$ cat src/rtl/key_filter3.sv
// -----------------------------------------------------------------------------
// key_filter3
//   Three-channel push-button conditioner. Each raw active-low key is passed
//   through a synchronizer and an independent debounce FSM, producing a clean
//   active-high level plus one-cycle press / release pulses per channel.
//   Bit 0 feeds combiner input a, bit 1 feeds b, bit 2 feeds c.
//
// Parameters
//   CNT_MAX      debounce window in Clk cycles (>= 2)
//
// Ports
//   Clk          system clock, all state on the rising edge
//   Rst          asynchronous reset, active low
//   key_in       raw keys, active low (0 = pressed), asynchronous to Clk
//   key_level    debounced level, 1 = pressed (registered)
//   key_press    one-cycle pulse when a press is confirmed (registered)
//   key_release  one-cycle pulse when a release is confirmed (registered)
// -----------------------------------------------------------------------------
module key_filter3 #(
    parameter int CNT_MAX = 1_000_000
) (
    input  logic       Clk,
    input  logic       Rst,
    input  logic [2:0] key_in,
    output logic [2:0] key_level,
    output logic [2:0] key_press,
    output logic [2:0] key_release
);

    localparam int              CW       = (CNT_MAX > 1) ? $clog2(CNT_MAX) : 1;
    localparam logic [CW-1:0]   CNT_LAST = CW'(CNT_MAX - 1);

    typedef enum logic [1:0] {
        IDLE,     // released, stable
        FILT_DN,  // candidate press, counting the stable-low window
        DOWN,     // pressed, stable
        FILT_UP   // candidate release, counting the stable-high window
    } state_t;

    for (genvar i = 0; i < 3; i++) begin : g_ch

        logic            r_s1, r_s2, r_s3;
        logic            w_fall, w_rise;
        state_t          r_state, w_state_nx;
        logic [CW-1:0]   r_cnt, w_cnt_nx;
        logic            r_level, r_press, r_release;
        logic            w_level_nx, w_press_nx, w_release_nx;

        // Synchronizer plus one extra stage for edge detection. Reset value 1
        // means "released", so a key held through reset shows up as a fall.
        always_ff @(posedge Clk or negedge Rst) begin
            if (!Rst) begin
                r_s1 <= 1'b1;
                r_s2 <= 1'b1;
                r_s3 <= 1'b1;
            end else begin
                // NOTE: non-blocking assignments make this a true shift
                // register; blocking ones would collapse the three stages.
                r_s1 <= key_in[i];
                r_s2 <= r_s1;
                r_s3 <= r_s2;
            end
        end

        assign w_fall = r_s3 & ~r_s2;
        assign w_rise = ~r_s3 & r_s2;

        always_comb begin
            // NOTE: every output of this block gets a default first, so no
            // path through the case statement can infer a latch.
            w_state_nx   = r_state;
            w_cnt_nx     = '0;
            w_press_nx   = 1'b0;
            w_release_nx = 1'b0;

            unique case (r_state)
                IDLE: begin
                    if (w_fall) w_state_nx = FILT_DN;
                end
                FILT_DN: begin
                    if (r_cnt == CNT_LAST) begin
                        // The press is confirmed. A rise arriving on the same
                        // edge must not be lost, so go straight to the
                        // release filter instead of DOWN.
                        w_press_nx = 1'b1;
                        w_state_nx = w_rise ? FILT_UP : DOWN;
                    end else if (w_rise) begin
                        w_state_nx = IDLE;
                    end else begin
                        w_cnt_nx = r_cnt + CW'(1);
                    end
                end
                DOWN: begin
                    if (w_rise) w_state_nx = FILT_UP;
                end
                FILT_UP: begin
                    if (r_cnt == CNT_LAST) begin
                        // Mirror of FILT_DN: a coincident fall restarts the
                        // press filter.
                        w_release_nx = 1'b1;
                        w_state_nx   = w_fall ? FILT_DN : IDLE;
                    end else if (w_fall) begin
                        w_state_nx = DOWN;
                    end else begin
                        w_cnt_nx = r_cnt + CW'(1);
                    end
                end
                default: w_state_nx = IDLE;
            endcase

            // The debounced level is "pressed" in DOWN and while a release is
            // still only a candidate.
            w_level_nx = (w_state_nx == DOWN) || (w_state_nx == FILT_UP);
        end

        always_ff @(posedge Clk or negedge Rst) begin
            if (!Rst) begin
                r_state   <= IDLE;
                r_cnt     <= '0;
                r_level   <= 1'b0;
                r_press   <= 1'b0;
                r_release <= 1'b0;
            end else begin
                r_state   <= w_state_nx;
                r_cnt     <= w_cnt_nx;
                r_level   <= w_level_nx;
                r_press   <= w_press_nx;
                r_release <= w_release_nx;
            end
        end

        assign key_level[i]   = r_level;
        assign key_press[i]   = r_press;
        assign key_release[i] = r_release;

    end : g_ch

endmodule

$ cat config.mk
export PLATFORM = asap7
export DESIGN_NAME = key_filter3
export DESIGN_NICKNAME = d
export VERILOG_FILES = /design/src/rtl/key_filter3.sv
export SDC_FILE = /design/constraint.sdc
export NUM_CORES = 1
export LEC_CHECK = 0
export ABC_CLOCK_PERIOD_IN_PS = 370
export CELL_PAD_IN_SITES_DETAIL_PLACEMENT = 1
export CELL_PAD_IN_SITES_GLOBAL_PLACEMENT = 2
export CORE_AREA = 1 1 15.2 15.4
export CORNER = BC
export DETAILED_ROUTE_END_ITERATION = 7
export DIE_AREA = 0 0 16.2 16.4
export DONT_BUFFER_PORTS = 1
export GPL_TIMING_DRIVEN = 1
export PLACE_DENSITY = 0.69
export SYNTH_ARGS = -nofsm -noshare
export SYNTH_HDL_FRONTEND = slang
export SYNTH_SLANG_ARGS = --single-unit
$ cat constraint.sdc
# times in ps, capacitances in fF
create_clock -name Clk -period 370 [get_ports Clk]
set_input_delay 55.5 -clock Clk [delete_from_list [all_inputs] [get_ports Clk]]
set_output_delay 55.5 -clock Clk [all_outputs]
set_load 1 [all_outputs]
==> results.yml, run 1 <==
layout:
  final_nets: 478
  n_antenna_cell: 0
  drive_gt1_share_pct: 15.9
  final_cell_mix: "DFFASRHQNx1, TIEHIx1, AND3x1, NAND2x1, INVx1"
  final_util_pct: 33.1
  layout-area-overhead-vs-synth_pct: 12.3
route:
  drc: 0
  vias: 3748
  drtIter0Drc: 152
  antenna_left: 0
  routed.top_layer: "M5"
  wl_m2_microns: 439
  wl_per_cell_microns: 1.75
  firstDrtPassIters: 3
  routed_wl_microns: 1020
  via_per_inst: 6.42
  wl_m3_microns: 518
  wl_m4_microns: 43
yosys:
  synth_flop_cell: "DFFASRHQNx1"
  synth_warnings: 1
  synth_area_leaders: "DFFASRHQNx1, AND3x1, NAND2x1"
  synth.top_cell.area_share_pct: 51.5
  yosys_register_bits: 81
  yosysSeqAreaShare_pct: 51.5
  async_flop_share_pct: 100
  synth.avg_cell_area_sq_um: 0.151
  synth_top_cell_by_area: "DFFASRHQNx1"
  synth_cells: 395
  yosysUniqueCellTypes: 33
  syn_area_sq_um: 59.6
timing:
  finClkSkew_ps: 3.47
  holdWs_ps: 4.73
  hold_viol: 0
  max-slew-margin-rel_pct: 50.7
  fin_crit_sh_pct: 66.9
  worst-slew-pin-transition_ps: 158
  setup-tns-final_ps: 0
  setup_viol: 0
  fmax_ghz: 4.04
  rsz0062_at_grt: "no"
  slew_violations: 0
  fin_crit_ps: 247
clock_network:
  h-tree-depth: 3
  clkLatencyLatePin_ps: 49
  cts_tree: "built"
  cts_setup_buffers: 0
  cts_buffers: 9
  cts.clk_slew.worst_paths_ps: 19
  root_buffer: "BUFx4"
  cts.sinks: 81
  cts_buffer_depth: 2
grt:
  grt_overflow: 0
  grt_pass1_wl_microns: 1710
  grt_pass1_vias: 3605
  groute.usage.overall_pct: 4.97
  grt_start_max_net_pins: 82
die:
  dieArea_sq_um: 266
  die_height_microns: 16.4
  core_sq_um: 202
  top_level_ports: 14
  die_x_microns: 16.2
  initial_utilization_pct: 29.4
  rows: 53
pwr:
  p_leak_nw: 27.6
  ir_worst_vdd_uv: 2280
  finalPower_mw: 0.487
  powerDensity_nw_per_um2: 7260
worst_setup_path:
  cp-start-kind: "flip-flop"
  critPathArrivalTime_ps: 283
  crit_type: "flip-flop to flip-flop"
  cp_max_fo: 7
  endpoint_kind: "flip-flop"
  worstPathRequired_ps: 405
place:
  place.detailed.hpwl_microns: 716
  io_buffers: 0
  gp_congestion: 0.546
worst_hold_path:
  min-delay-path-class: "primary input to flip-flop"
flow_run:
  max_cap_viol_count: 0
run_status:
  outcome: "complete, no violations"
where the power goes:
| part | leakage [nW] | internal, mW | switching (mW) |
|---|---|---|---|
| clock network | 1.38 | 0.103 | 0.119 |
| registers | 8.29 | 0.202 | 0.00997 |
| logic | 17.9 | 0.0167 | 0.0360 |
timing repair:
| action | CTS | global route |
|---|---|---|
| hold buffers | 4 | 2 |
| endpoints found under the hold margin | 84 | 2 |
| setup endpoints to repair | 0 | 0 |
synthesized netlist by cell type, drive strengths merged (6+ instances only):
| master | instances |
|---|---|
| OR3 | 31 |
| NOR2 | 11 |
| AND3 | 58 |
| XNOR2 | 9 |
| XOR2 | 6 |
| OR2 | 16 |
| INV | 36 |
| AND4 | 15 |
| AND5 | 11 |
| OAI21 | 11 |
| BUF | 19 |
| OR5 | 7 |
| OR4 | 15 |
| DFFASRHQN | 81 |
| AND2 | 15 |
| NAND2 | 39 |
layout make-up:
class / count / area (sq um)
clock inverters: 4 / 0.292
multi-input cells: 258 / 25.8
clock buffers: 12 / 1.46
flip-flops and latches: 81 / 30.7
inverters: 36 / 1.57
well taps: 106 / 3.09
repair buffers: 6 / 0.539
tie cells: 81 / 3.54
fillers: 1126 / 135
flip-flops by register name, indices dropped and copies added (netlist names):
register        count
g_ch.r_cnt         60
g_ch.r_level        3
g_ch.r_press        3
g_ch.r_release      3
g_ch.r_s1           3
g_ch.r_s2           3
g_ch.r_s3           3
g_ch.r_state        3
routing by layer:
| metal | up-vias | GRT usage [%] |
|---|---|---|
| M7 | - | 0 |
| M6 | 0 | 0 |
| M5 | 0 | 1.37 |
| M4 | 19 | 1.83 |
| M3 | 91 | 10.1 |
| M2 | 2199 | 11.0 |
| M1 | 1439 | - |
worst paths after layout:
path	startpoint	endpoint	slack, ps	cells after the start
max in group asynchronous	Rst	g_ch[1].r_s1	276	1
hold / removal	key_in[0]	g_ch[0].r_s1	5	1
setup reg to reg	g_ch[1].r_cnt[0]	g_ch[1].r_cnt[17]	123	5
min in group asynchronous	Rst	g_ch[0].r_cnt[14]	7	1
hold reg to reg	g_ch[1].r_s1	g_ch[1].r_s2	29	1
setup / recovery	g_ch[1].r_cnt[0]	g_ch[1].r_cnt[17]	123	5
critical path, cell delays in order, from the launching register on:
cell and delay [ps]:
DFFASRHQNx1 56, OR5x1 53, OR4x2 45, OR4x1 36
XOR2x2 29, AND2x4 13
cell families (layout without fill, tap and decap cells):
kind of cell / after synthesis / in the layout / share of synthesized area (%)
buffers and inverters: 55 / 58 / 5.18
flip-flops: 81 / 81 / 51.5
XOR/XNOR: 15 / 15 / 4.11
AND/OR/NAND/NOR: 219 / 219 / 34.1
other: 1 / 81 / 0.0734
AO/OA/AOI/OAI: 24 / 24 / 4.99
stage by stage:
stage,setup WS [ps],instances,instance area (sq um)
final,123,584,67.0
after detailed placement,125,562,64.7
after global routing,118,584,67.0
after floorplan,140,475,63.1
after global placement,129,562,64.7
after CTS,123,582,66.8
No activity file was read; power rests on OpenSTA's default activity.
==> run 2, diff against run 1 <==
--- a/config.mk
+++ b/config.mk
@@ -5,7 +5,7 @@
 export SDC_FILE = /design/constraint.sdc
 export NUM_CORES = 1
 export LEC_CHECK = 0
-export ABC_CLOCK_PERIOD_IN_PS = 370
+export ABC_CLOCK_PERIOD_IN_PS = 240
 export CELL_PAD_IN_SITES_DETAIL_PLACEMENT = 1
 export CELL_PAD_IN_SITES_GLOBAL_PLACEMENT = 2
 export CORE_AREA = 1 1 15.2 15.4
==> constraint.sdc (replaced) <==
# times in ps, capacitances in fF
create_clock -name Clk -period 240 [get_ports Clk]
set_input_delay 36 -clock Clk [delete_from_list [all_inputs] [get_ports Clk]]
set_output_delay 36 -clock Clk [all_outputs]
set_load 1 [all_outputs]
==> results.yml, run 2 (synthesis gave the netlist of run 1 again) <==
run_status:
  outcome: "complete, no violations"
route:
  via_per_inst: 6.39
  firstDrtPassIters: 2
  vias: 3928
  antenna_left: 0
  routed_wl_microns: 1050
  drtIter0Drc: 100
  wl_per_cell_microns: 1.71
  drc: 0
die:
  dieArea_sq_um: 266
  top_level_ports: 14
  core_sq_um: 202
  die_height_microns: 16.4
  initial_utilization_pct: 29.4
  die_x_microns: 16.2
  rows: 53
timing:
  fin_crit_sh_pct: 94.7
  max-slew-margin-rel_pct: 68.9
  setup-tns-final_ps: 0
  worst-slew-pin-transition_ps: 99.5
  finClkSkew_ps: 3.26
  setup_slack_ps: 12.6
  slew_violations: 0
  fmax_ghz: 4.40
  fin_crit_ps: 227
  setup_viol: 0
  hold_viol: 0
  rsz0062_at_grt: "no"
worst_setup_path:
  endpoint_kind: "flip-flop"
  cp_max_fo: 7
  cp_cell_sequence: "OR5x1 -> OR4x2 -> OR4x1 -> XOR2x2 -> AND2x4"
  critPathTopFamily: "simple AND/OR/NAND/NOR gates"
  cp-start-kind: "flip-flop"
  crit_buf_inv: 0
  max_stage_delay_ps: 50
  slowest_stage: "DFFASRHQNx1"
  crit_type: "flip-flop to flip-flop"
  critPathArrivalTime_ps: 262
  worstPathRequired_ps: 274
grt:
  grt_overflow: 0
  grt_pass1_wl_microns: 1820
  grt_start_max_net_pins: 82
  groute.usage.overall_pct: 5.20
  grt_pass1_vias: 3877
clock_network:
  postCtsHoldBufs: 11
  cts_tree: "built"
  cts.clk_slew.worst_paths_ps: 18
  cts_buffers: 9
  cts.sinks: 81
  cts_setup_buffers: 0
  h-tree-depth: 3
  root_buffer: "BUFx4"
  cts_buffer_depth: 2
  clkLatencyLatePin_ps: 48
flow_run:
  max_cap_viol_count: 0
layout:
  final_util_pct: 34.4
  final_nets: 511
  layout-area-overhead-vs-synth_pct: 16.9
  postLayoutCellArea_sq_um: 69.7
  final_cell_mix: "DFFASRHQNx1, TIEHIx1, AND3x1, NAND2x1, INVx1"
  drive_gt1_share_pct: 21.0
  largest_reg_flops: 60
  n_antenna_cell: 0
  regMostFlops: "g_ch.r_cnt"
pwr:
  powerDensity_nw_per_um2: 10800
  p_leak_nw: 31.6
  ir_worst_vdd_uv: 2910
place:
  gp_congestion: 0.548
  io_buffers: 0
  dp_slack_ps: 14.8
  place_area_sq_um: 67.1
  place.detailed.hpwl_microns: 747
worst_hold_path:
  min-delay-path-class: "primary input to async pin"
## run 2: cell types whose count changed in the layout (fill, tap and decap cells not counted), sizes merged
cell	delta
BUF	+33
INV	-2
## run 2: path summary, 6_finish.rpt
| path | from | end | slack (ps) | cells past startpoint |
|---|---|---|---|---|
| worst max register to register | g_ch[1].r_cnt[2] | g_ch[1].r_cnt[17] | 13 | 5 |
| max in group asynchronous | Rst | g_ch[2].r_s1 | 180 | 2 |
| worst min register to register | g_ch[1].r_s1 | g_ch[1].r_s2 | 31 | 1 |
| worst max-delay path | g_ch[1].r_cnt[2] | g_ch[1].r_cnt[17] | 13 | 5 |
| worst min-delay path | Rst | g_ch[0].r_cnt[12] | 6 | 2 |
| min in group Clk | key_in[2] | g_ch[2].r_s1 | 9 | 3 |
## run 2: through the flow
step | power, mW | cells | hold slack [ps]
2_1_floorplan | 0.399 | 475 | 10.2
3_3_place_gp | 0.415 | 590 | 25.8
3_5_place_dp | 0.416 | 590 | 26.1
4_1_cts | 0.759 | 615 | 5.83
5_1_grt | 0.782 | 615 | 3.91
6_report | 0.751 | 615 | 6.43
## run 2: layout make-up
type                            count  area [sq um]
Fill cell                        1146           133
Sequential cell                    81          30.7
Multi-Input combinational cell    258          25.8
Tie cell                           81          3.54
Timing Repair Buffer               39          3.35
Tap cell                          106          3.09
Inverter                           36          1.57
Clock buffer                       12          1.50
Clock inverter                      2         0.146
## run 2: where the power goes
part / leakage, nW / switching, mW / internal (mW)
registers: 8.29 / 0.0108 / 0.311
clock network: 1.32 / 0.170 / 0.159
logic: 22.0 / 0.0631 / 0.0368
total: 31.6 / 0.244 / 0.507
## run 2: worst reg2reg max path, stage delays in order, from the launching register on
cell         delay (ps)
DFFASRHQNx1          50
OR5x1                43
OR4x2                43
OR4x1                37
XOR2x2               29
AND2x4               13
## run 2: metal layers
metal / vias to the layer above / global-route usage, % / routed length [microns]
M5: 0 / 1.05 / 14
M3: 95 / 10.6 / 534
M7: - / 0 / 0
M6: 0 / 0 / 0
M4: 19 / 2.08 / 58
M1: 1504 / - / -
M2: 2310 / 11.6 / 441
==> run 3, diff against run 2 <==
--- a/config.mk
+++ b/config.mk
@@ -13,7 +13,7 @@
 export DETAILED_ROUTE_END_ITERATION = 7
 export DIE_AREA = 0 0 16.2 16.4
 export DONT_BUFFER_PORTS = 1
-export GPL_TIMING_DRIVEN = 1
+export GPL_TIMING_DRIVEN = 0
 export PLACE_DENSITY = 0.69
 export SYNTH_ARGS = -nofsm -noshare
 export SYNTH_HDL_FRONTEND = slang
==> results.yml, run 3 (synthesis gave the netlist of run 1 again) <==
run_status:
  outcome: "finished, violations left"
  violations: "negative hold slack"
worst_setup_path:
  cp-start-kind: "flip-flop"
  r2r-start: "g_ch[2].r_cnt[1]"
  endpoint_kind: "flip-flop"
  critPathArrivalTime_ps: 270
  rr_worst_depth: 6
  crit_type: "flip-flop to flip-flop"
  r2r_setup_slack_ps: 5
  rr_endpoint: "g_ch[2].r_cnt[18]"
  worstPathRequired_ps: 275
  cp_max_fo: 7
grt:
  groute.usage.overall_pct: 5.07
  grt_start_max_net_pins: 82
  grt_pass1_vias: 3812
  grt_pass1_wl_microns: 1780
  grt_overflow: 0
clock_network:
  cts_tree: "built"
  root_buffer: "BUFx4"
  cts.clk_slew.worst_paths_ps: 18
  h-tree-depth: 3
  cts.sinks: 81
  cts_buffers: 9
  clkLatencyLatePin_ps: 47
  cts_buffer_depth: 2
layout:
  ff_latch_area_sq_um: 30.7
  drive_gt1_share_pct: 20.7
  multi_input_area_sq_um: 25.8
  fill_cells: 1143
  layout.cells.non_filler: 613
  regMostFlops: "g_ch.r_cnt"
  n_antenna_cell: 0
  largest_reg_flops: 60
  final_cell_mix: "DFFASRHQNx1, TIEHIx1, AND3x1, NAND2x1, INVx1"
  layout-area-overhead-vs-synth_pct: 16.2
  final_nets: 509
  postLayoutCellArea_sq_um: 69.3
  final_util_pct: 34.2
route:
  antenna_left: 0
  via_per_inst: 6.29
  vias: 3857
  wl_per_cell_microns: 1.71
  firstDrtPassIters: 3
  drc: 0
  routed_wl_microns: 1050
  drtIter0Drc: 102
pwr:
  finalPower_mw: 0.738
  seq_power_share_pct: 43.9
  p_int_mw: 0.493
  powerDensity_nw_per_um2: 10700
  p_leak_nw: 30.4
  clkPwrFrac_pct: 42.9
  switching_share_pct: 33.2
  p_switching_mw: 0.245
  comb_power_share_pct: 13.2
  ir_worst_vdd_uv: 3620
timing:
  worst-slew-pin-transition_ps: 176
  setup-tns-final_ps: 0
  fin_crit_ps: 235
  slew_violations: 0
  fmax_ghz: 4.25
  holdWs_ps: -0.370
  fin_crit_sh_pct: 98.0
  rsz0062_at_grt: "no"
  hold_viol: 1
  setup_slack_ps: 4.76
  setup_viol: 0
  finClkSkew_ps: 3.20
  max-slew-margin-rel_pct: 45.0
worst_hold_path:
  min-delay-path-class: "primary input to async pin"
place:
  dp_cells: 581
  io_buffers: 0
  place_area_sq_um: 66.2
  place.detailed.hpwl_microns: 728
  dp_slack_ps: -1.06
  gp_congestion: 0.530
die:
  die_x_microns: 16.2
  initial_utilization_pct: 29.4
  core_sq_um: 202
  rows: 53
  top_level_ports: 14
  dieArea_sq_um: 266
  die_height_microns: 16.4
flow_run:
  max_cap_viol_count: 0
==> run 3: changes by cell type in the layout (fill, tap and decap cells not counted) <==
cell and delta:
BUFx3 -17, BUFx8 -1, BUFx2 +15, BUFx6f +1, INVx3 -1, INVx4 +1
==> run 3: timing repair <==
action | CTS | global route
hold buffers | 11 | 0
hold endpoints to repair | 84 | 0
pin swaps | 0 | 3
setup endpoints to repair | 1 | 2
setup buffers | 2 | 5
==> run 3: worst max-delay path by stage <==
stage	from	depth (start not counted)	endpoint	slack [ps]
after global routing	g_ch[2].r_cnt[1]	6	g_ch[2].r_cnt[18]	0.6
after detailed placement	g_ch[1].r_cnt[0]	6	g_ch[1].r_cnt[17]	-1
after floorplan	g_ch[1].r_cnt[0]	6	g_ch[1].r_cnt[17]	10
final	g_ch[2].r_cnt[1]	6	g_ch[2].r_cnt[18]	5
after global placement	g_ch[1].r_cnt[0]	6	g_ch[1].r_cnt[17]	-0.4
after CTS	g_ch[1].r_cnt[2]	6	g_ch[1].r_cnt[17]	3
==> run 3: routing by layer <==
metal  part of all wire (%)  vias to the layer above  wire, microns  track usage (%)
M7                        0                        -              0                0
M6                        0                        0              0                0
M5                      1.4                        0             15             1.09
M4                      4.3                       12             45             1.90
M3                       51                       75            537             10.5
M2                       43                     2270            448             11.2
M1                        -                     1500              -                -
==> run 3: final cells by class <==
class	count	share of cell area (%)
Clock buffer	12	2.02
Tap cell	106	4.46
Timing Repair Buffer	18	2.19
Clock inverter	2	0.231
Multi-Input combinational cell	258	37.2
Sequential cell	81	44.3
Inverter	36	2.27
Tie cell	81	5.11
Buffer	19	2.19
==> run 3: critical path: stages (launching register included) <==
cell and delay, ps:
DFFASRHQNx1 54, OR5x1 37, BUFx3 19, OR4x1 39, OR4x1 39, OAI21x1 11
AND3x2 21
==> run 3: power by group through the flow <==
stage / Sequential (mW) / Clock, mW / Combinational, mW
detailed placement: 0.336 / 0 / 0.0731
finish: 0.324 / 0.317 / 0.0973
global route: 0.325 / 0.339 / 0.104
global placement: 0.335 / 0 / 0.0721
CTS: 0.325 / 0.325 / 0.0941
floorplan: 0.334 / 0 / 0.0656
